File: config.mk
export PLATFORM = ihp-sg13g2
export DESIGN_NAME = imem_loader_flat
export DESIGN_NICKNAME = d
export VERILOG_FILES = /design/src/rtl/imem_loader_if.sv /design/src/rtl/imem_loader.sv /design/src/flat_wrapper.sv
export SDC_FILE = /design/constraint.sdc
export NUM_CORES = 1
export LEC_CHECK = 0
export BUFFER_PORTS_ARGS = -buffer_cell sg13g2_buf_2
export CAP_MARGIN = 20
export CELL_PAD_IN_SITES_DETAIL_PLACEMENT = 1
export CELL_PAD_IN_SITES_GLOBAL_PLACEMENT = 2
export CORE_AREA = 18 18 195 198
export DETAILED_ROUTE_END_ITERATION = 16
export DIE_AREA = 0 0 213 216
export HOLD_SLACK_MARGIN = 0.1
export PLACE_DENSITY = 0.85
export REMOVE_ABC_BUFFERS = 1
export SYNTH_ARGS = -nofsm -noshare
export SYNTH_HDL_FRONTEND = slang
export SYNTH_SLANG_ARGS = --single-unit
File: constraint.sdc
create_clock -name clk -period 3.45 [get_ports clk]
set_clock_uncertainty 0.2 [all_clocks]
set_input_delay 0.69 -clock clk [delete_from_list [all_inputs] [get_ports clk]]
set_output_delay 0.69 -clock clk [all_outputs]
set_load 0.03 [all_outputs]
File: src/rtl/imem_loader_if.sv
// Byte-stream input and instruction-memory write port of the program loader.
// Stream handshake: a byte moves on a rising edge where in_valid and in_ready are both high;
// in_valid without in_ready has no effect and the source may change in_data freely while in_valid is low.
interface imem_loader_if;
    logic        in_valid;
    logic [7:0]  in_data;
    logic        in_ready;
    logic        imem_we;
    logic [31:0] imem_addr;
    logic [31:0] imem_wdata;

    modport master (
        output in_valid,
        output in_data,
        input  in_ready,
        input  imem_we,
        input  imem_addr,
        input  imem_wdata
    );

    modport slave (
        input  in_valid,
        input  in_data,
        output in_ready,
        output imem_we,
        output imem_addr,
        output imem_wdata
    );
endinterface

File: src/rtl/imem_loader.sv
// Program loader: parses a length-prefixed, XOR-checksummed byte stream and writes
// little-endian 32-bit words into instruction memory, then raises start or error.
module imem_loader #(
    parameter int          DEPTH_WORDS = 256,
    parameter logic [31:0] BASE_ADDR   = 32'h0
) (
    input  logic         clk,
    input  logic         reset,
    input  logic         load_req,
    imem_loader_if.slave bus,
    output logic         start,
    output logic         busy,
    output logic         error,
    output logic [15:0]  words_loaded,
    output logic [2:0]   state_dbg
);
    typedef enum logic [2:0] {
        IDLE  = 3'd0,
        LEN0  = 3'd1,
        LEN1  = 3'd2,
        DATA  = 3'd3,
        CSUM  = 3'd4,
        DONE  = 3'd5,
        ERROR = 3'd6
    } state_t;

    localparam logic [16:0] DEPTH_LIMIT = 17'(DEPTH_WORDS);

    state_t      state_q, state_d;
    logic [15:0] n_q;
    logic [15:0] word_idx_q;
    logic [1:0]  byte_cnt_q;
    logic [23:0] word_sr_q;
    logic [7:0]  csum_q;
    logic        we_q;
    logic [31:0] addr_q;
    logic [31:0] wdata_q;
    logic [15:0] words_q;

    logic        accepting;
    logic        xfer;
    logic        restart;
    logic [15:0] len_full;
    logic        len_too_big;
    logic        last_word;

    assign accepting   = (state_q == LEN0) || (state_q == LEN1) ||
                         (state_q == DATA) || (state_q == CSUM);
    assign xfer        = accepting && bus.in_valid;
    assign restart     = load_req &&
                         ((state_q == IDLE) || (state_q == DONE) || (state_q == ERROR));
    // Full word count as it becomes known during the LEN1 transfer.
    assign len_full    = {bus.in_data, n_q[7:0]};
    assign len_too_big = ({1'b0, len_full} > DEPTH_LIMIT);
    assign last_word   = (word_idx_q == (n_q - 16'd1));

    always_ff @(posedge clk) begin
        if (reset) begin
            state_q <= IDLE;
        end else begin
            state_q <= state_d;
        end
    end

    always_comb begin
        state_d = state_q;
        case (state_q)
            IDLE, DONE, ERROR: begin
                if (load_req) state_d = LEN0;
            end
            LEN0: begin
                if (xfer) state_d = LEN1;
            end
            LEN1: begin
                if (xfer) begin
                    if (len_too_big)            state_d = ERROR;
                    else if (len_full == 16'd0) state_d = CSUM;
                    else                        state_d = DATA;
                end
            end
            DATA: begin
                if (xfer && (byte_cnt_q == 2'd3) && last_word) state_d = CSUM;
            end
            CSUM: begin
                if (xfer) state_d = (bus.in_data == csum_q) ? DONE : ERROR;
            end
            default: state_d = IDLE;
        endcase
    end

    // Word assembly, checksum and the registered memory write port.
    always_ff @(posedge clk) begin
        if (reset) begin
            n_q        <= 16'd0;
            word_idx_q <= 16'd0;
            byte_cnt_q <= 2'd0;
            word_sr_q  <= 24'd0;
            csum_q     <= 8'd0;
            we_q       <= 1'b0;
            addr_q     <= BASE_ADDR;
            wdata_q    <= 32'd0;
            words_q    <= 16'd0;
        end else begin
            we_q <= 1'b0;
            if (restart) begin
                n_q        <= 16'd0;
                word_idx_q <= 16'd0;
                byte_cnt_q <= 2'd0;
                csum_q     <= 8'd0;
                words_q    <= 16'd0;
            end
            if (xfer) begin
                case (state_q)
                    LEN0: n_q[7:0]  <= bus.in_data;
                    LEN1: n_q[15:8] <= bus.in_data;
                    DATA: begin
                        csum_q     <= csum_q ^ bus.in_data;
                        byte_cnt_q <= byte_cnt_q + 2'd1;
                        word_sr_q  <= {bus.in_data, word_sr_q[23:8]};
                        if (byte_cnt_q == 2'd3) begin
                            // Shift register now holds {b2,b1,b0}; this byte is b3.
                            we_q       <= 1'b1;
                            wdata_q    <= {bus.in_data, word_sr_q};
                            addr_q     <= BASE_ADDR + {14'd0, word_idx_q, 2'b00};
                            word_idx_q <= word_idx_q + 16'd1;
                            words_q    <= words_q + 16'd1;
                        end
                    end
                    default: ;
                endcase
            end
        end
    end

    assign bus.in_ready   = accepting;
    assign bus.imem_we    = we_q;
    assign bus.imem_addr  = addr_q;
    assign bus.imem_wdata = wdata_q;

    assign busy         = accepting;
    assign start        = (state_q == DONE);
    assign error        = (state_q == ERROR);
    assign words_loaded = words_q;
    assign state_dbg    = state_q;
endmodule

File: src/flat_wrapper.sv
// flat-port wrapper written by rule: the top's interface ports become plain ports
module imem_loader_flat 
#(
    parameter int          DEPTH_WORDS = 256,
    parameter logic [31:0] BASE_ADDR   = 32'h0
)
  (clk, reset, load_req, start, busy, error, words_loaded, state_dbg, bus_in_valid, bus_in_data, bus_in_ready, bus_imem_we, bus_imem_addr, bus_imem_wdata);
  imem_loader_if bus_i ();
  input  logic clk;
  input  logic reset;
  input  logic load_req;
  output logic start;
  output logic busy;
  output logic error;
  output logic [15:0] words_loaded;
  output logic [2:0] state_dbg;
  input wire logic [$bits(bus_i.in_valid)-1:0] bus_in_valid;
  input wire logic [$bits(bus_i.in_data)-1:0] bus_in_data;
  output wire logic [$bits(bus_i.in_ready)-1:0] bus_in_ready;
  output wire logic [$bits(bus_i.imem_we)-1:0] bus_imem_we;
  output wire logic [$bits(bus_i.imem_addr)-1:0] bus_imem_addr;
  output wire logic [$bits(bus_i.imem_wdata)-1:0] bus_imem_wdata;
  assign bus_i.in_valid = bus_in_valid;
  assign bus_i.in_data = bus_in_data;
  assign bus_in_ready = bus_i.in_ready;
  assign bus_imem_we = bus_i.imem_we;
  assign bus_imem_addr = bus_i.imem_addr;
  assign bus_imem_wdata = bus_i.imem_wdata;
  imem_loader #(.DEPTH_WORDS(DEPTH_WORDS), .BASE_ADDR(BASE_ADDR)) u_core (.clk(clk), .reset(reset), .load_req(load_req), .bus(bus_i), .start(start), .busy(busy), .error(error), .words_loaded(words_loaded), .state_dbg(state_dbg));
endmodule
File: ihp-sg13g2_excerpts/config.mk
# Excerpt of ihp-sg13g2/config.mk
# The design's config.mk overrides what is set with ?=.
export DONT_USE_CELLS += \
sg13g2_lgcp_1 \
sg13g2_sighold \
sg13g2_slgcp_1 \
sg13g2_dfrbp_2
export IO_PLACER_V ?= Metal2
export IO_PLACER_H ?= Metal3
export CORE_MARGIN ?= 17.5
export PLACE_DENSITY ?= 0.65
export MIN_ROUTING_LAYER    ?= Metal2
export MAX_ROUTING_LAYER    ?= Metal5
File: ihp-sg13g2_excerpts/tech.lef
# Excerpt of ihp-sg13g2/lef/sg13g2_tech.lef
LAYER Metal2
  TYPE ROUTING ;
  DIRECTION VERTICAL ;
  PITCH 0.48 ;
  WIDTH 0.20 ;
END Metal2
LAYER Metal3
  TYPE ROUTING ;
  DIRECTION HORIZONTAL ;
  PITCH 0.42 ;
  WIDTH 0.20 ;
END Metal3
LAYER Metal4
  TYPE ROUTING ;
  DIRECTION VERTICAL ;
  PITCH 0.48 ;
  WIDTH 0.20 ;
END Metal4
LAYER Metal5
  TYPE ROUTING ;
  DIRECTION HORIZONTAL ;
  PITCH 0.42 ;
  WIDTH 0.20 ;
END Metal5
# Excerpt of ihp-sg13g2/lef/sg13g2_stdcell.lef
SITE CoreSite
  CLASS CORE ;
  SIZE 0.48 BY 3.78 ;
END CoreSite
File: ihp-sg13g2_excerpts/setRC.tcl
# Excerpt of ihp-sg13g2/setRC.tcl
# Resistance in kohm and capacitance in pF, per um of wire. Final timing uses extracted values instead.
set_layer_rc -layer Metal2 -resistance 2.53519E-03 -capacitance 1.69121E-04
set_layer_rc -layer Metal3 -resistance 1.54329E-03 -capacitance 1.82832E-04
set_layer_rc -layer Metal4 -resistance 6.31424E-04 -capacitance 1.66454E-04
set_layer_rc -layer Metal5 -resistance 6.84051E-04 -capacitance 8.57431E-05
set_wire_rc -signal -resistance 2.07259E-03 -capacitance 1.73072E-04
set_wire_rc -clock -resistance 2.48603E-03 -capacitance 1.44812E-04
File: ihp-sg13g2_excerpts/cells.lib
/* Excerpt of the cell library that the flow read, with its values unchanged. It holds, for a
   selection of cell families, the type with the most instances after synthesis (run 1). It also
   covers part of the worst setup path after layout (run 1). Delay tables are given for some arcs of
   that path, cut to the rows and columns near its slews and loads. Of an arc's conditions, only
   those that set its delay on the path are kept. Further tables are examples, with their first few
   index points only. Other cells, attributes and tables are omitted. */
/* ihp-sg13g2/lib/sg13g2_stdcell_typ_1p20V_25C.lib */
library (sg13g2_stdcell_typ_1p20V_25C) {
  delay_model : table_lookup;
  capacitive_load_unit (1,pf);
  leakage_power_unit : "1pW";
  time_unit : "1ns";
  voltage_unit : "1V";
  nom_temperature : 25;
  nom_voltage : 1.2;
  operating_conditions (sg13g2_stdcell_typ_1p20V_25C) {
    process : 1;
    temperature : 25;
    voltage : 1.2;
  }
  lu_table_template (TIMING_DELAY_7x7ds1) {
    variable_1 : input_net_transition;
    variable_2 : total_output_net_capacitance;
  }
  power_lut_template (passive_POWER_7x1ds1) {
    variable_1 : input_transition_time;
  }
  cell (sg13g2_a21oi_1) {
    area : 9.072;
    cell_leakage_power : 114.477;
    pin (Y) {
      direction : "output";
      function : "!((A1*A2)+B1)";
    }
    pin (A1) {
      direction : "input";
      capacitance : 0.00301392;
      rise_capacitance : 0.00298592;
      fall_capacitance : 0.00304192;
    }
    pin (A2) {
      direction : "input";
      capacitance : 0.00304949;
      rise_capacitance : 0.00309582;
      fall_capacitance : 0.00300316;
    }
    pin (B1) {
      direction : "input";
      capacitance : 0.00287829;
      rise_capacitance : 0.0029488;
      fall_capacitance : 0.00280779;
    }
  }
  cell (sg13g2_buf_1) {
    area : 7.2576;
    cell_leakage_power : 110.317;
    pin (X) {
      direction : "output";
      function : "A";
    }
    pin (A) {
      direction : "input";
      capacitance : 0.00226339;
      rise_capacitance : 0.00229273;
      fall_capacitance : 0.00223405;
    }
  }
  cell (sg13g2_buf_2) {
    area : 9.072;
    pin (X) {
      direction : "output";
      function : "A";
      timing () {
        related_pin : "A";
        timing_sense : positive_unate;
        timing_type : combinational;
        cell_rise (TIMING_DELAY_7x7ds1) {
          index_1 ("0.0186, 0.0966, 0.174");
          index_2 ("0.001, 0.0468, 0.078");
          values ( \
            "0.0560683, 0.126202, 0.169967", \
            "0.0935084, 0.164723, 0.20844", \
            "0.117733, 0.190429, 0.234213" \
          );
        }
      }
    }
    pin (A) {
      direction : "input";
      capacitance : 0.00261926;
      rise_capacitance : 0.002663;
      fall_capacitance : 0.00257552;
    }
  }
  cell (sg13g2_dfrbpq_1) {
    area : 48.9888;
    cell_leakage_power : 510.516;
    pin (Q) {
      direction : "output";
      function : "IQ";
    }
    pin (CLK) {
      direction : "input";
      capacitance : 0.00276968;
      rise_capacitance : 0.00296935;
      fall_capacitance : 0.00253673;
      internal_power () {
        rise_power (passive_POWER_7x1ds1) {
          index_1 ("0.0186, 0.0966");
          values ( \
            "0.0110468, 0.0106605" \
          );
        }
      }
    }
    pin (D) {
      direction : "input";
      capacitance : 0.00141962;
      rise_capacitance : 0.00140953;
      fall_capacitance : 0.00142972;
    }
    pin (RESET_B) {
      direction : "input";
      capacitance : 0.00508666;
      rise_capacitance : 0.00509659;
      fall_capacitance : 0.00507838;
    }
    ff (IQ,IQN) {
      clear : "RESET_B'";
      clocked_on : "CLK";
      next_state : "D";
    }
  }
  cell (sg13g2_nand2_1) {
    area : 7.2576;
    cell_leakage_power : 81.2456;
    pin (Y) {
      direction : "output";
      function : "!(A*B)";
    }
    pin (A) {
      direction : "input";
      capacitance : 0.00288593;
      rise_capacitance : 0.00292764;
      fall_capacitance : 0.00284422;
    }
    pin (B) {
      direction : "input";
      capacitance : 0.00297812;
      rise_capacitance : 0.00309603;
      fall_capacitance : 0.0028602;
    }
  }
  cell (sg13g2_nand2b_2) {
    area : 14.5152;
    pin (Y) {
      direction : "output";
      function : "!(!A_N*B)";
      timing () {
        related_pin : "B";
        timing_sense : negative_unate;
        timing_type : combinational;
        cell_fall (TIMING_DELAY_7x7ds1) {
          index_1 ("0.0186, 0.0966");
          index_2 ("0.001, 0.0468");
          values ( \
            "0.0274965, 0.129096", \
            "0.0485484, 0.170376" \
          );
        }
      }
    }
    pin (A_N) {
      direction : "input";
      capacitance : 0.00219968;
      rise_capacitance : 0.00223209;
      fall_capacitance : 0.00216728;
    }
    pin (B) {
      direction : "input";
      capacitance : 0.00561566;
      rise_capacitance : 0.00570838;
      fall_capacitance : 0.00552294;
    }
  }
  cell (sg13g2_nor4_2) {
    area : 21.7728;
    pin (Y) {
      direction : "output";
      function : "!(A+B+C+D)";
      timing () {
        related_pin : "C";
        timing_sense : negative_unate;
        timing_type : combinational;
        cell_rise (TIMING_DELAY_7x7ds1) {
          index_1 ("0.0966, 0.174, 0.3294, 0.6408");
          index_2 ("0.001, 0.0468");
          values ( \
            "0.115165, 0.392629", \
            "0.13108, 0.416917", \
            "0.153907, 0.466131", \
            "0.184139, 0.555214" \
          );
        }
      }
    }
    pin (A) {
      direction : "input";
      capacitance : 0.00575888;
      rise_capacitance : 0.00569235;
      fall_capacitance : 0.0058254;
    }
    pin (B) {
      direction : "input";
      capacitance : 0.00571716;
      rise_capacitance : 0.00569981;
      fall_capacitance : 0.0057345;
    }
    pin (C) {
      direction : "input";
      capacitance : 0.00567206;
      rise_capacitance : 0.00570015;
      fall_capacitance : 0.00564397;
    }
    pin (D) {
      direction : "input";
      capacitance : 0.00553397;
      rise_capacitance : 0.00571868;
      fall_capacitance : 0.00534926;
    }
  }
  cell (sg13g2_o21ai_1) {
    area : 9.072;
    pin (Y) {
      direction : "output";
      function : "!((A1+A2)*B1)";
      timing () {
        related_pin : "B1";
        timing_sense : negative_unate;
        timing_type : combinational;
        when : "(!A1 * A2)";
        cell_rise (TIMING_DELAY_7x7ds1) {
          index_1 ("0.0186, 0.0966, 0.174");
          index_2 ("0.001, 0.0234");
          values ( \
            "0.0262113, 0.103863", \
            "0.049992, 0.147256", \
            "0.0625123, 0.18345" \
          );
        }
      }
    }
    pin (A1) {
      direction : "input";
      capacitance : 0.00337155;
      rise_capacitance : 0.00346418;
      fall_capacitance : 0.00327892;
    }
    pin (A2) {
      direction : "input";
      capacitance : 0.0033406;
      rise_capacitance : 0.00352754;
      fall_capacitance : 0.00315366;
    }
    pin (B1) {
      direction : "input";
      capacitance : 0.00320963;
      rise_capacitance : 0.00329962;
      fall_capacitance : 0.00311964;
    }
  }
  cell (sg13g2_or4_1) {
    area : 14.5152;
    pin (X) {
      direction : "output";
      function : "(A+B+C+D)";
      timing () {
        related_pin : "D";
        timing_sense : positive_unate;
        timing_type : combinational;
        cell_fall (TIMING_DELAY_7x7ds1) {
          index_1 ("0.174, 0.3294");
          index_2 ("0.001, 0.0234");
          values ( \
            "0.190548, 0.278023", \
            "0.228767, 0.317814" \
          );
        }
      }
    }
    pin (A) {
      direction : "input";
      capacitance : 0.00258785;
      rise_capacitance : 0.00260102;
      fall_capacitance : 0.00257468;
    }
    pin (B) {
      direction : "input";
      capacitance : 0.00249715;
      rise_capacitance : 0.00253225;
      fall_capacitance : 0.00246206;
    }
    pin (C) {
      direction : "input";
      capacitance : 0.00246439;
      rise_capacitance : 0.00251537;
      fall_capacitance : 0.00241342;
    }
    pin (D) {
      direction : "input";
      capacitance : 0.00238229;
      rise_capacitance : 0.00248657;
      fall_capacitance : 0.00227801;
    }
  }
}
======== Word level (Yosys, flattened, before mapping) ========
Index checks and enable logic that the tools add are counted.
W data, S select, Z words.
word-level totals
  flip-flop bits (word level) ............. 134
  bits of input ports ..................... 12
  output and inout port bits .............. 88
  word-level logic and storage cells ...... 76
operators by class
  add/sub/neg operators ................... 4
  order comparisons ....................... 1
  equal/unequal tests ..................... 14
  muxes and demuxes ....................... 28
  bitwise logic cells ..................... 3
  reductions and logical operators ........ 16
operators by type and width
  cell                     number
  $mux W16                 10
  $mux W8                  5
  $add A16 B1 Y16 const B  2
  $mux W3                  7
  $eq A16 B16 Y1           1
  $gt A16 B9 Y1 const B    1
  $logic_not A16 Y1        1
  $sub A16 B1 Y16 const B  1
  $pmux W3 S5              1
  $eq A3 B3 Y1 const B     3
  $eq A8 B8 Y1             1
  $mux W2                  4
  $xor A8 B8 Y8            1
  $eq A3 B2 Y1 const B     2
  $ne A2 B1 Y1 const B     3
  $reduce_or A3 Y1         2
  $logic_or A1 B1 Y1       5
  $reduce_and A5 Y1        1
  $logic_and A1 B1 Y1      4
  $ne A2 B2 Y1 const B     2
  $eq A3 B1 Y1 const B     1
  $logic_not A3 Y1         1
  $reduce_and A3 Y1        1
  $add A2 B1 Y2 const B    1
  other kinds (4)          5

======== Depth between registers and ports, before layout ========
Gate-level depths: netlist (run 1).
  depth after elaboration ................. 9
  gate-level depth with buffers ........... 10
  gate-level depth less buffers ........... 7

======== Worst setup path after synthesis (run 1) ========
OpenSTA, ideal clock, no wires.
  kind .................................... input to register
  from .................................... input port bus_in_valid
  to ...................................... register u_core.words_q[15], in the netlist u_core.words_loaded[15]
  library setup time ...................... 0.127 ns
  data arrival time ....................... 1.910 ns
  data required time ...................... 3.123 ns
  setup slack ............................. 1.213 ns
  stages .................................. 7
  buffers on the path ..................... 0
  path through ............................ nand2b_2 -> nor4_2 -> nand4_1 -> nor4_2 -> nand4_1 -> or4_1 -> o21ai_1
on the way
  longest elaborated chain between the ends .. 2
ends and longest elaborated chain
  element               line                text
  from (decl)           flat_wrapper.sv:17  input wire logic [$bits(bus_i.in_valid)-1:0] bus_in_valid;
  $logic_and A1 B1 Y1   imem_loader.sv:49   assign xfer = accepting && bus.in_valid;
  $mux W16              imem_loader.sv:112  if (xfer) begin
  to (signal assigned)  imem_loader.sv:126  words_q <= words_q + 16'd1;
  to (decl)             imem_loader.sv:38   logic [15:0] words_q;
No other way between the ends.
A chain may end at the register's enable or synchronous reset.

======== Final worst setup path (run 1) ========
Ends and elaborated chain as after synthesis.

======== Use of the excerpt's cells after synthesis (run 1) ========
instances and area
  cell                           number  total area (sq um)
  nand2_1                        175     1,270.1
  dfrbpq_1                       134     6,564.5
  a21oi_1                        88      798.3
  buf_1                          79      573.4
  o21ai_1                        24      217.7
  or4_1                          4       58.1
  nor4_2                         3       65.3
  nand2b_2                       1       14.5
  types not in the excerpt (24)  280     2,789.4
  all cells                      788     12,351.3

======== Worst setup path after layout (run 1), arc by arc ========
With extracted wires. A load is pins plus wire; the timer also models wire resistance, so a delay can differ from the table's value at that load.
start of the path
  kind .................................... input to register
  arrival at the input port ............... 0.6900 ns
arcs
  cell      pins   transitions  wire delay to the input (ns)  input slew (ns)  load (pF)  arc delay (ns)  arrival at the output (ns)
  buf_2     A->X   rise->rise   0.0001                        0.0002           0.0267     0.0862          0.7763
  nand2b_2  B->Y   rise->fall   0.0004                        0.0632           0.0253     0.0994          0.8761
  nor4_2    B->Y   fall->rise   0.0003                        0.0910           0.0186     0.2358          1.1122
  nand4_1   D->Y   rise->fall   0.0002                        0.2111           0.0204     0.2971          1.4095
  nor4_2    C->Y   fall->rise   0.0002                        0.2558           0.0282     0.3207          1.7303
  nand4_1   D->Y   rise->fall   0.0007                        0.3001           0.0154     0.2752          2.0062
  or4_1     D->X   fall->fall   0.0001                        0.2110           0.0040     0.2115          2.2178
  o21ai_1   B1->Y  fall->rise   0.0000                        0.0471           0.0020     0.0385          2.2564
end of the path
  data arrival time ....................... 2.2564 ns
  data required time ...................... 3.4882 ns
  setup slack ............................. 1.2319 ns

==> metrics.txt, run 1 <==
clk slew on worst S/H paths roughly 0.020 ns; period utilization roughly 64%; Syn Area/Cell about 16 sq um; hold depth 2; drt total wl roughly 25000 um; fraction of layout cells with a size suffix above 1 about an eighth; crit start category primary input; DRC Markers 0; fin. max-slew vios 0; sequential fraction of the synthesis area a little over half; RSZ-0062 raised after global routing no; initial antenna violation count 0; Synth Register Bits 134; Final WS setup between 1 and 1.5 ns; DP Wirelength 18800 um; Rel. slew slack 71.4%; Critical Path Fanout Max 6; CP Class in2reg; Placement Cell Area about 14000 sq um; Min-Delay Path Class reg2reg; Initial Util between 30% and 40%; Setup crit end u_core.words_loaded[15]$_SDFF_PP0_; clock latency on the worst-skew pair between 0.3 and 0.4 ns; setup TNS 0 ns; CP Data Required Time 3.49 ns; Net Switching approximately 950 uW; Via density about 5.3; maximum VDD drop 0.00671 V; core area between 30000 and 40000 sq um; Overall Global Routing Usage approximately 7.4%; Starting DRT DRC Count ~190; cell count after synthesis around 790; final net count between 1000 and 1500; Clock power frac a little over two fifths; Max Fclk approximately 450 MHz; endpoints failing hold 0; status finished, violations left; Sink Count approximately 130; dpl ws between 0.8 and 0.9 ns; pins over their fanout limit 1; largest net degree at the start of global routing 17; synthesis-to-layout area growth 26.1%; worst reg2reg path depth 7; Die Footprint 46000 sq um; Routed WL per cell about 24 um; clk buf depth 3; first-pass GRT wire length 40300 um; Post-CTS Setup Inserts 0; diode count 0; vias in the first global route approximately 6200; tap cell count 0; synth unique cells 32; leakage between 900 and 1000 nW; remaining antenna violation count after routing 0; Vias approximately 5600; slowest cell delay on critical path approximately 0.32 ns; utilization after layout ~50%; Worst EP arrival ~2.3 ns; PostCTS Resize Cnt 0; root buf cell buf_8; Die Y 216 um; gpl congestion about 0.5; CP Cell Sequence buf_2 -> nand2b_2 -> nor4_2 -> nand4_1 -> nor4_2 -> nand4_1 -> or4_1 -> o21ai_1; Comb pwr share between 10% and 20%; Ys Warns 1; CTS tree done; mapped cell area roughly 12000 sq um; worst setup path start bus_in_valid; Crit. End Element flop; prevailing post-synth register cell dfrbpq_1; Final Instance Area between 15000 and 20000 sq um; global route overflow 0; Final Setup Violations 0; failing checks max-fanout violations; RR Endpoint u_core.words_loaded[15]$_SDFF_PP0_; # hold bufs at CTS 5; max cap viols 0; Slowest cell on crit path nor4_2; Worst-Margin Slew roughly 0.72 ns; PortBufs 83; die width 213 um; number of core rows 47; pwr/cell area 300 nW/um^2; CTS H-tree depth 5; reg-to-reg setup timing slack about 1.3 ns; Flop pwr share 46.9%; Pint between 3 and 4 mW; Num CTS Buffers 49; IO Count 100; DRT Pass-1 Iters 4; reg2reg start u_core.state_dbg[2]$_SDFFE_PP0P_; min Tclk post-route between 2 and 2.5 ns; switching share of power 20.3%
[registers in the layout (all words and copies together), names as in the netlist]
signal and cells:
u_core.byte_cnt_q 2, u_core.state_dbg 3, u_core.word_sr_q 24, u_core.csum_q 8
u_core.words_loaded 16, u_core.word_idx_q 16, u_core.bus.imem_we 1, u_core.bus.imem_addr 16
u_core.n_q 16, u_core.bus.imem_wdata 32
[per-layer routing]
| layer | up-vias | part of all wire, % | track usage, % | routed length (um) |
|---|---|---|---|---|
| Metal5 | - | 0.060 | 0 | 15 |
| Metal4 | 2 | 0.37 | 0 | 93 |
| Metal3 | 27 | 44 | 11.8 | 11000 |
| Metal2 | 2467 | 56 | 18.6 | 14000 |
| Metal1 | 3081 | - | - | - |
[worst min-delay path by stage]
stage                                          startpoint                                     to
global placement         u_core.word_sr_q[0]$_SDFFE_PP0P_  u_core.bus.imem_wdata[0]$_SDFFE_PP0P_
global route        u_core.bus.imem_wdata[0]$_SDFFE_PP0P_  u_core.bus.imem_wdata[0]$_SDFFE_PP0P_
floorplan                u_core.word_sr_q[0]$_SDFFE_PP0P_  u_core.bus.imem_wdata[0]$_SDFFE_PP0P_
detailed placement       u_core.word_sr_q[5]$_SDFFE_PP0P_  u_core.bus.imem_wdata[5]$_SDFFE_PP0P_
CTS                 u_core.bus.imem_wdata[0]$_SDFFE_PP0P_  u_core.bus.imem_wdata[0]$_SDFFE_PP0P_
finish               u_core.bus.imem_addr[9]$_SDFFE_PP0P_   u_core.bus.imem_addr[9]$_SDFFE_PP0P_
[stage by stage]
step	total power, mW	hold slack, ns	cells
after global placement	2.74	0.0857	991
after global routing	4.86	0.108	1051
after detailed placement	2.75	0.0886	991
after CTS	4.71	0.100	1051
final	4.68	0.0952	1051
after floorplan	2.57	0.0665	856
[cell families after synthesis]
kind of cell / Yosys count / share of synthesized area, %
buffers and inverters: 112 / 6.24
other: 2 / 0.118
muxes: 10 / 1.47
AOI/OAI and AO/OA: 149 / 11.6
xor gates and xnor gates: 32 / 3.76
and+or+nand+nor: 349 / 23.7
DFF: 134 / 53.1
[placed cells by master, fill, tap and decap left out, types with 10 or more instances in the layout]
cell type	synthesis	final
buf_1	79	52
xnor2_1	25	25
buf_8	1	33
buf_16	0	16
and2_1	14	14
nor2b_1	27	27
nor2_1	44	44
nand3_1	15	15
buf_2	0	83
dfrbpq_1	134	134
tielo	1	16
mux2_1	10	10
tiehi	1	134
inv_1	32	38
a21oi_1	88	88
nor4_1	13	13
o21ai_1	24	24
nor3_1	16	16
a22oi_1	30	30
nand2_1	175	175
[critical path: cells and delay by family]
family	cells	cell delay [ns]
and+or+nand+nor	6	1.45
AOI/OAI and AO/OA	1	0.04
buffers and inverters	1	0.09
[power by group through the flow]
| stage | Clock [mW] | Sequential (mW) | Combinational (mW) |
|---|---|---|---|
| after floorplan | 0 | 2.23 | 0.340 |
| after global placement | 0 | 2.21 | 0.534 |
| after detailed placement | 0 | 2.21 | 0.537 |
| after CTS | 1.97 | 2.19 | 0.540 |
| after global routing | 2.06 | 2.20 | 0.605 |
| final | 1.95 | 2.19 | 0.540 |
[cell usage after synthesis (3+ instances only)]
cell,n,share of area [%]
a21o_1,5,0.51
a21oi_1,88,6.5
a22oi_1,30,2.6
and2_1,14,1.0
and4_1,3,0.35
buf_1,79,4.6
dfrbpq_1,134,53
inv_1,32,1.4
mux2_1,10,1.5
nand2_1,175,10
nand2b_1,8,0.59
nand3_1,15,1.1
nand3b_1,3,0.31
nand4_1,7,0.62
nor2_1,44,2.6
nor2b_1,27,2.0
nor3_1,16,1.2
nor4_1,13,1.1
nor4_2,3,0.53
o21ai_1,24,1.8
or2_1,9,0.66
or3_1,4,0.41
or4_1,4,0.47
xnor2_1,25,2.9
xor2_1,7,0.82
[area by class of cell]
| type | instances | area, sq um |
|---|---|---|
| fill | 2177 | 15800 |
| sequential | 134 | 6560 |
| multi-input combinational | 540 | 5000 |
| clock buffer | 49 | 1500 |
| timing repair buffer | 140 | 1210 |
| tie | 150 | 1090 |
| inverter | 32 | 174 |
| clock inverter | 6 | 32.7 |
Power figures use the tool's default switching activity.
==> run 2: changes to the inputs <==
--- a/config.mk
+++ b/config.mk
@@ -9,11 +9,11 @@
 export CAP_MARGIN = 20
 export CELL_PAD_IN_SITES_DETAIL_PLACEMENT = 1
 export CELL_PAD_IN_SITES_GLOBAL_PLACEMENT = 2
-export CORE_AREA = 18 18 195 198
+export CORE_AREA = 18 18 210 213
 export DETAILED_ROUTE_END_ITERATION = 16
-export DIE_AREA = 0 0 213 216
+export DIE_AREA = 0 0 228 231
 export HOLD_SLACK_MARGIN = 0.1
-export PLACE_DENSITY = 0.85
+export PLACE_DENSITY = 0.77
 export REMOVE_ABC_BUFFERS = 1
 export SYNTH_ARGS = -nofsm -noshare
 export SYNTH_HDL_FRONTEND = slang
==> constraint.sdc (replaced) <==
create_clock -name clk -period 2 [get_ports clk]
set_clock_uncertainty 0.2 [all_clocks]
set_input_delay 0.4 -clock clk [delete_from_list [all_inputs] [get_ports clk]]
set_output_delay 0.4 -clock clk [all_outputs]
set_load 0.03 [all_outputs]
==> run 2 against run 1 <==
Against the previous run: the run still ends with max-fanout violations unresolved; final cell count is 3.9% higher; clock power is 73% higher; first-iteration DRC count is 14% higher; hold slack better by 0.00051 ns; non-clock buffer count is 41 higher; design area is 3.3% higher; wire length is 6.4% higher; critical path depth is 1 higher; via count is 3.6% higher; global-route usage is 0.61 points lower; count of clock-buffer cells in the layout stayed put; worst setup slack worse by 1.1 ns.
==> metrics.txt, run 2 (same netlist as run 1, synthesis figures left out) <==
most frequent CP cell buf_8; CTS tree done; clock latency on the worst-skew pair 0.38 ns (about the same); Vias 5780 (+3.6%); period utilization between 90% and 100%; pwr/cell area 508 nW/um^2 (+69%); DRC Markers 0 (unchanged); number of core rows 51 (+8.5%); Pint 6.48 mW (+74%); leakage 1290 nW (+33%); Final Power 8.17 mW (+74%); reg-to-reg setup timing slack 0.1 ns (-1.24 ns); core area 36900 sq um (+18%); Net Switching 1.68 mW (+78%); worst path bufs/invs 4 (+3); Final Setup Violations 0 (unchanged); Clock power frac 41.4% (-0.2 points); Critical Path Fanout Max 8 (+2); Worst EP arrival 1.95 ns (-0.31 ns); Via density 5.29 (-0.25%); Crit. End Element flop; max cap viols 0 (unchanged); global route overflow 0 (unchanged); endpoints failing hold 0 (unchanged); remaining antenna violation count after routing 0 (unchanged); CP Cell Sequence nand2b_2 -> or2_2 -> nor2_1 -> buf_8 -> buf_8 -> buf_2 -> nand2_1 -> a21oi_1 -> dlygate4sd3_1; dpl ws 0.0175 ns (-0.839 ns); Sink Count 134 (unchanged); CTS H-tree depth 5 (unchanged); Flop pwr share 46.4% (-0.5 points); Initial Util 33.5% (-5.9 points); first-pass GRT wire length 42300 um (+5.0%); most frequent cells in the layout nand2_1 (175), dfrbpq_1 (134), tiehi (134); Comb pwr share 12.3% (+0.8 points); Overall Global Routing Usage 6.82% (-0.61 points); pins over their fanout limit 1 (unchanged); root buf cell buf_8; RSZ-0062 raised after global routing no; Num CTS Buffers 49 (unchanged); switching share of power 20.6% (+0.36 points); Worst Hold Launch u_core.bus.imem_wdata[30]$_SDFFE_PP0P_; max reg flops 32 (unchanged); hold depth 2 (unchanged); setup TNS 0 ns (unchanged); Starting DRT DRC Count 214 (+14%); Final Instance Area 16100 sq um (+3.3%); fraction of layout cells with a size suffix above 1 14.2% (+1.2 points); DP Wirelength 20000 um (+6.2%); crit start category flop; Slowest cell on crit path dlygate4sd3_1; die width 228 um (+7.0%); gpl congestion 0.504 (-1.0%); clk buf depth 3 (unchanged); Worst-Margin Slew 0.267 ns (-0.449 ns); Placement Cell Area 14200 sq um (+1.7%); status finished, violations left; RR Endpoint u_core.bus.imem_wdata[27]$_SDFFE_PP0P_; largest net degree at the start of global routing 17 (unchanged); diode count 0 (unchanged); Die Footprint 52700 sq um (+14%); final net count 1100 (+3.9%); CP Class reg2reg; Rel. slew slack 89.4% (+18 points); maximum VDD drop 0.00846 V (+26%); CP Data Required Time 2.05 ns (-1.44 ns); reg2reg start u_core.state_dbg[2]$_SDFFE_PP0P_; IO Count 100 (unchanged); Final WS setup 0.0992 ns (-1.13 ns); utilization after layout 43.6% (-6.1 points); fin. max-slew vios 0 (unchanged); DRT Pass-1 Iters 4 (unchanged); worst reg2reg path depth 9 (+2); failing checks max-fanout violations; Hold Path Sink u_core.bus.imem_wdata[30]$_SDFFE_PP0P_; Max Fclk between 500 and 600 MHz; Routed WL per cell 24.5 um (+2.4%); drt total wl 26700 um (+6.4%); CP delay by family, top buffers and inverters; PortBufs 83 (unchanged); min Tclk post-route between 1.5 and 2 ns; initial antenna violation count 0 (unchanged); most common cell after layout, fill and taps aside nand2_1; vias in the first global route 6455 (+3.8%); slowest cell delay on critical path 0.41 ns (+0.09 ns); Die Y 231 um (+6.9%); tap cell count 0 (unchanged); clk slew on worst S/H paths 0.03 ns (about the same); synthesis-to-layout area growth 30.2%; Min-Delay Path Class reg2reg
-- run 2: what timing repair did --
| item | in CTS | in global routing |
|---|---|---|
| gates resized for setup | 0 | 3 |
| endpoints found under the hold margin | 32 | 0 |
| hold buffers | 20 | 0 |
| setup endpoints to repair | 0 | 2 |
| setup buffers | 0 | 1 |
-- run 2: area by class of cell --
class	count	area, sq um
clock buffers	49	1500
clock inverters	6	32.7
fillers	2584	20800
inverters	32	174
multi-input cells	540	5010
flip-flops and latches	134	6560
tie cells	150	1090
repair buffers	181	1710
-- run 2: power by group through the flow --
| stage | registers [mW] | logic [mW] | clock network, mW |
|---|---|---|---|
| floorplan | 3.84 | 0.586 | 0 |
| global placement | 3.81 | 0.980 | 0 |
| detailed placement | 3.81 | 0.987 | 0 |
| CTS | 3.78 | 1.00 | 3.43 |
| global route | 3.79 | 1.11 | 3.57 |
| finish | 3.79 | 1.00 | 3.38 |
-- run 2: through the flow --
step	hold slack [ns]	std cells
finish	0.0957	1092
global route	0.110	1092
CTS	0.100	1091
detailed placement	0.0894	1016
global placement	0.0857	1016
floorplan	0.0665	856
-- run 2: how the worst max path moves through the flow --
stage	slack (ns)	start	cells past startpoint	endpoint
after floorplan	-0.77	u_core.state_dbg[1]$_SDFFE_PP0P_	7	u_core.word_idx_q[4]$_SDFF_PP0_
after global placement	0.08	bus_in_valid	8	u_core.words_loaded[15]$_SDFF_PP0_
after detailed placement	0.02	bus_in_valid	8	u_core.words_loaded[15]$_SDFF_PP0_
after CTS	0.06	u_core.state_dbg[2]$_SDFFE_PP0P_	9	u_core.bus.imem_wdata[27]$_SDFFE_PP0P_
after global routing	0.02	u_core.state_dbg[2]$_SDFFE_PP0P_	8	u_core.bus.imem_wdata[27]$_SDFFE_PP0P_
final	0.1	u_core.state_dbg[2]$_SDFFE_PP0P_	9	u_core.bus.imem_wdata[27]$_SDFFE_PP0P_
-- run 2: layer usage --
layer	global-route usage [%]	wire length, um	vias up	part of all wire [%]
Metal2	16.4	14500	2589	54
Metal5	0	0	-	0
Metal4	0	96	0	0.36
Metal1	-	-	3164	-
Metal3	11.4	12100	27	45
-- run 2: worst reg2reg max path, stage delays in order, from the launching register on --
cell           delay, ns
dfrbpq_1            0.22
nand2b_2            0.18
or2_2               0.20
nor2_1              0.11
buf_8               0.12
buf_8               0.09
buf_2               0.11
nand2_1             0.06
a21oi_1             0.09
dlygate4sd3_1       0.41
==> run 3: changes to the inputs <==
--- a/config.mk
+++ b/config.mk
@@ -12,6 +12,7 @@
 export CORE_AREA = 18 18 210 213
 export DETAILED_ROUTE_END_ITERATION = 16
 export DIE_AREA = 0 0 228 231
+export GPL_TIMING_DRIVEN = 0
 export HOLD_SLACK_MARGIN = 0.1
 export PLACE_DENSITY = 0.77
 export REMOVE_ABC_BUFFERS = 1
==> run 3 against run 2 <==
Against the previous run: the run still ends with max-fanout violations unresolved; worst setup slack got worse by 0.029 ns; hold slack is essentially flat; via count grew 2.0%; critical path depth shrank 1; fmax fell by 1.5%; largest power group unchanged.
==> metrics.txt, run 3 (same netlist as run 1, synthesis figures left out) <==
Starting DRT DRC Count 221 (+3.3%); Worst EP arrival 1.98 ns (+0.03 ns); most common cell after layout, fill and taps aside nand2_1; most frequent CP cell a22oi_1; Num CTS Buffers 49 (unchanged); first-pass GRT wire length 43900 um (+3.7%); Max Fclk 518 MHz (-1.5%); Worst-Margin Slew 0.742 ns (+0.476 ns); setup TNS 0 ns (unchanged); fin. max-slew vios 0 (unchanged); tap cell count 0 (unchanged); Die Footprint 52700 sq um (unchanged); multi-input logic area 5030 sq um (+0.43%); Crit. End Element flop; maximum VDD drop 0.0172 V (+100%); clk buf depth 3 (unchanged); Initial Util 33.5% (unchanged); final net count 1119 (+1.7%); gpl congestion 0.516 (+2.4%); CP delay by family, top compound AO/OA/AOI/OAI gates; failing checks max-fanout violations; RSZ-0062 raised after global routing yes; CTS H-tree depth 5 (unchanged); DRT Pass-1 Iters 4 (unchanged); pwr/cell area 506 nW/um^2 (-0.35%); max cap viols 0 (unchanged); Slowest cell on crit path or4_1; Final WS setup 0.0703 ns (-0.0289 ns); Vias 5894 (+2.0%); DP Wirelength 20700 um (+3.6%); initial antenna violation count 0 (unchanged); Fillers 2593 (+0.35%); Final Power 8.31 mW (+1.8%); CP Cell Sequence or4_1 -> or3_1 -> buf_1 -> o21ai_1 -> a22oi_1 -> a22oi_1 -> a21o_1 -> mux2_1; period utilization 96.5% (+1.4 points); Critical Path Fanout Max 7 (-1); global route overflow 0 (unchanged); Min-Delay Path Class reg2reg; Overall Global Routing Usage 7.18% (+0.35 points); reg-to-reg setup timing slack 0.07 ns (-0.03 ns); pins over their fanout limit 1 (unchanged); clk slew on worst S/H paths 0.02 ns (about the same); worst path bufs/invs 1 (-3); utilization after layout 44.5% (+0.93 points); Reg area 6570 sq um (about the same); synthesis-to-layout area growth 33.0%; diode count 0 (unchanged); clock latency on the worst-skew pair 0.37 ns (about the same); min Tclk post-route 1.93 ns (+0.0289 ns); fraction of layout cells with a size suffix above 1 15.4% (+1.2 points); root buf cell buf_8; status finished, violations left; PortBufs 83 (unchanged); dpl ws -0.631 ns (-0.649 ns); CTS tree done; largest net degree at the start of global routing 17 (unchanged); slowest cell delay on critical path 0.31 ns (-0.10 ns); drt total wl 28100 um (+5.3%); Die Y 231 um (unchanged); CP Class reg2reg; endpoints failing hold 0 (unchanged); most frequent cells in the layout nand2_1 (174), tiehi (134), dfrbpq_1 (133); Sink Count 134 (unchanged); Via density 5.31 (+0.23%); crit start category flop; Routed WL per cell 25.3 um (+3.5%); IO Count 100 (unchanged); fin cells 1111 (+1.7%); CP Data Required Time 2.05 ns (about the same); core area 36900 sq um (unchanged); number of core rows 51 (unchanged); die width 228 um (unchanged); vias in the first global route 6475 (+0.31%); max reg flops 32 (unchanged); remaining antenna violation count after routing 0 (unchanged); Rel. slew slack 70.4% (-19 points); DRC Markers 0 (unchanged); Final Setup Violations 0 (unchanged); leakage 1270 nW (-1.5%); placed instance count 1001 (-1.5%)
run 3: changes by cell type in the layout (fill, tap and decap cells not counted), moves of 2 or more:
cell,previous run,this run
a21oi_2,0,2
a21oi_1,88,86
buf_2,96,100
dlygate4sd3_1,20,31
buf_1,62,60
buf_4,1,6
run 3: final timing paths:
path	from	to	cells past startpoint
setup / recovery	u_core.n_q[1]$_SDFF_PP0_	u_core.state_dbg[0]$_SDFFE_PP0P_	8
hold / removal	u_core.bus.imem_addr[17]$_SDFFE_PP0P_	u_core.bus.imem_addr[17]$_SDFFE_PP0P_	2
setup reg to reg	u_core.n_q[1]$_SDFF_PP0_	u_core.state_dbg[0]$_SDFFE_PP0P_	8
hold reg to reg	u_core.bus.imem_addr[17]$_SDFFE_PP0P_	u_core.bus.imem_addr[17]$_SDFFE_PP0P_	2
run 3: power breakdown:
part	switching, mW	internal [mW]	total (mW)
Clock	0.999	2.38	3.38
Combinational	0.691	0.465	1.16
Sequential	0.0450	3.73	3.78
Total	1.74	6.57	8.31
run 3: cell type report:
class	count	share of cell area [%]
flip-flops and latches	134	40.0
multi-input cells	540	30.6
repair buffers	200	12.3
clock buffers	49	9.16
tie cells	150	6.63
inverters	32	1.06
clock inverters	6	0.199
run 3: metrics by stage:
| step | cell area [sq um] | hold slack [ns] |
|---|---|---|
| 6_report | 16400 | 0.0961 |
| 3_3_place_gp | 13600 | 0.0820 |
| 3_5_place_dp | 14000 | 0.0851 |
| 2_1_floorplan | 12800 | 0.0665 |
| 4_1_cts | 16200 | 0.100 |
| 5_1_grt | 16400 | 0.111 |
run 3: metal layers:
metal,wire length [um],global-route usage [%],vias to the layer above
Metal2,15300,17.1,2662
Metal4,115,0,0
Metal1,-,-,3207
Metal5,0,0,-
Metal3,12800,12.0,25
run 3: worst min-delay path, cell delays in order, from the launching register on:
cell and delay [ns]:
dfrbpq_1 0.17, nand2_1 0.04, a21oi_1 0.05
run 3: what timing repair did:
item                                    4_1_cts  5_1_grt
hold buffers                                 29        2
setup buffers                                11       16
resized for setup                            23       18
endpoints found under the setup margin      100       65
hold endpoints to repair                     32        3
pin swaps                                     7       11
gates cloned                                  0        0
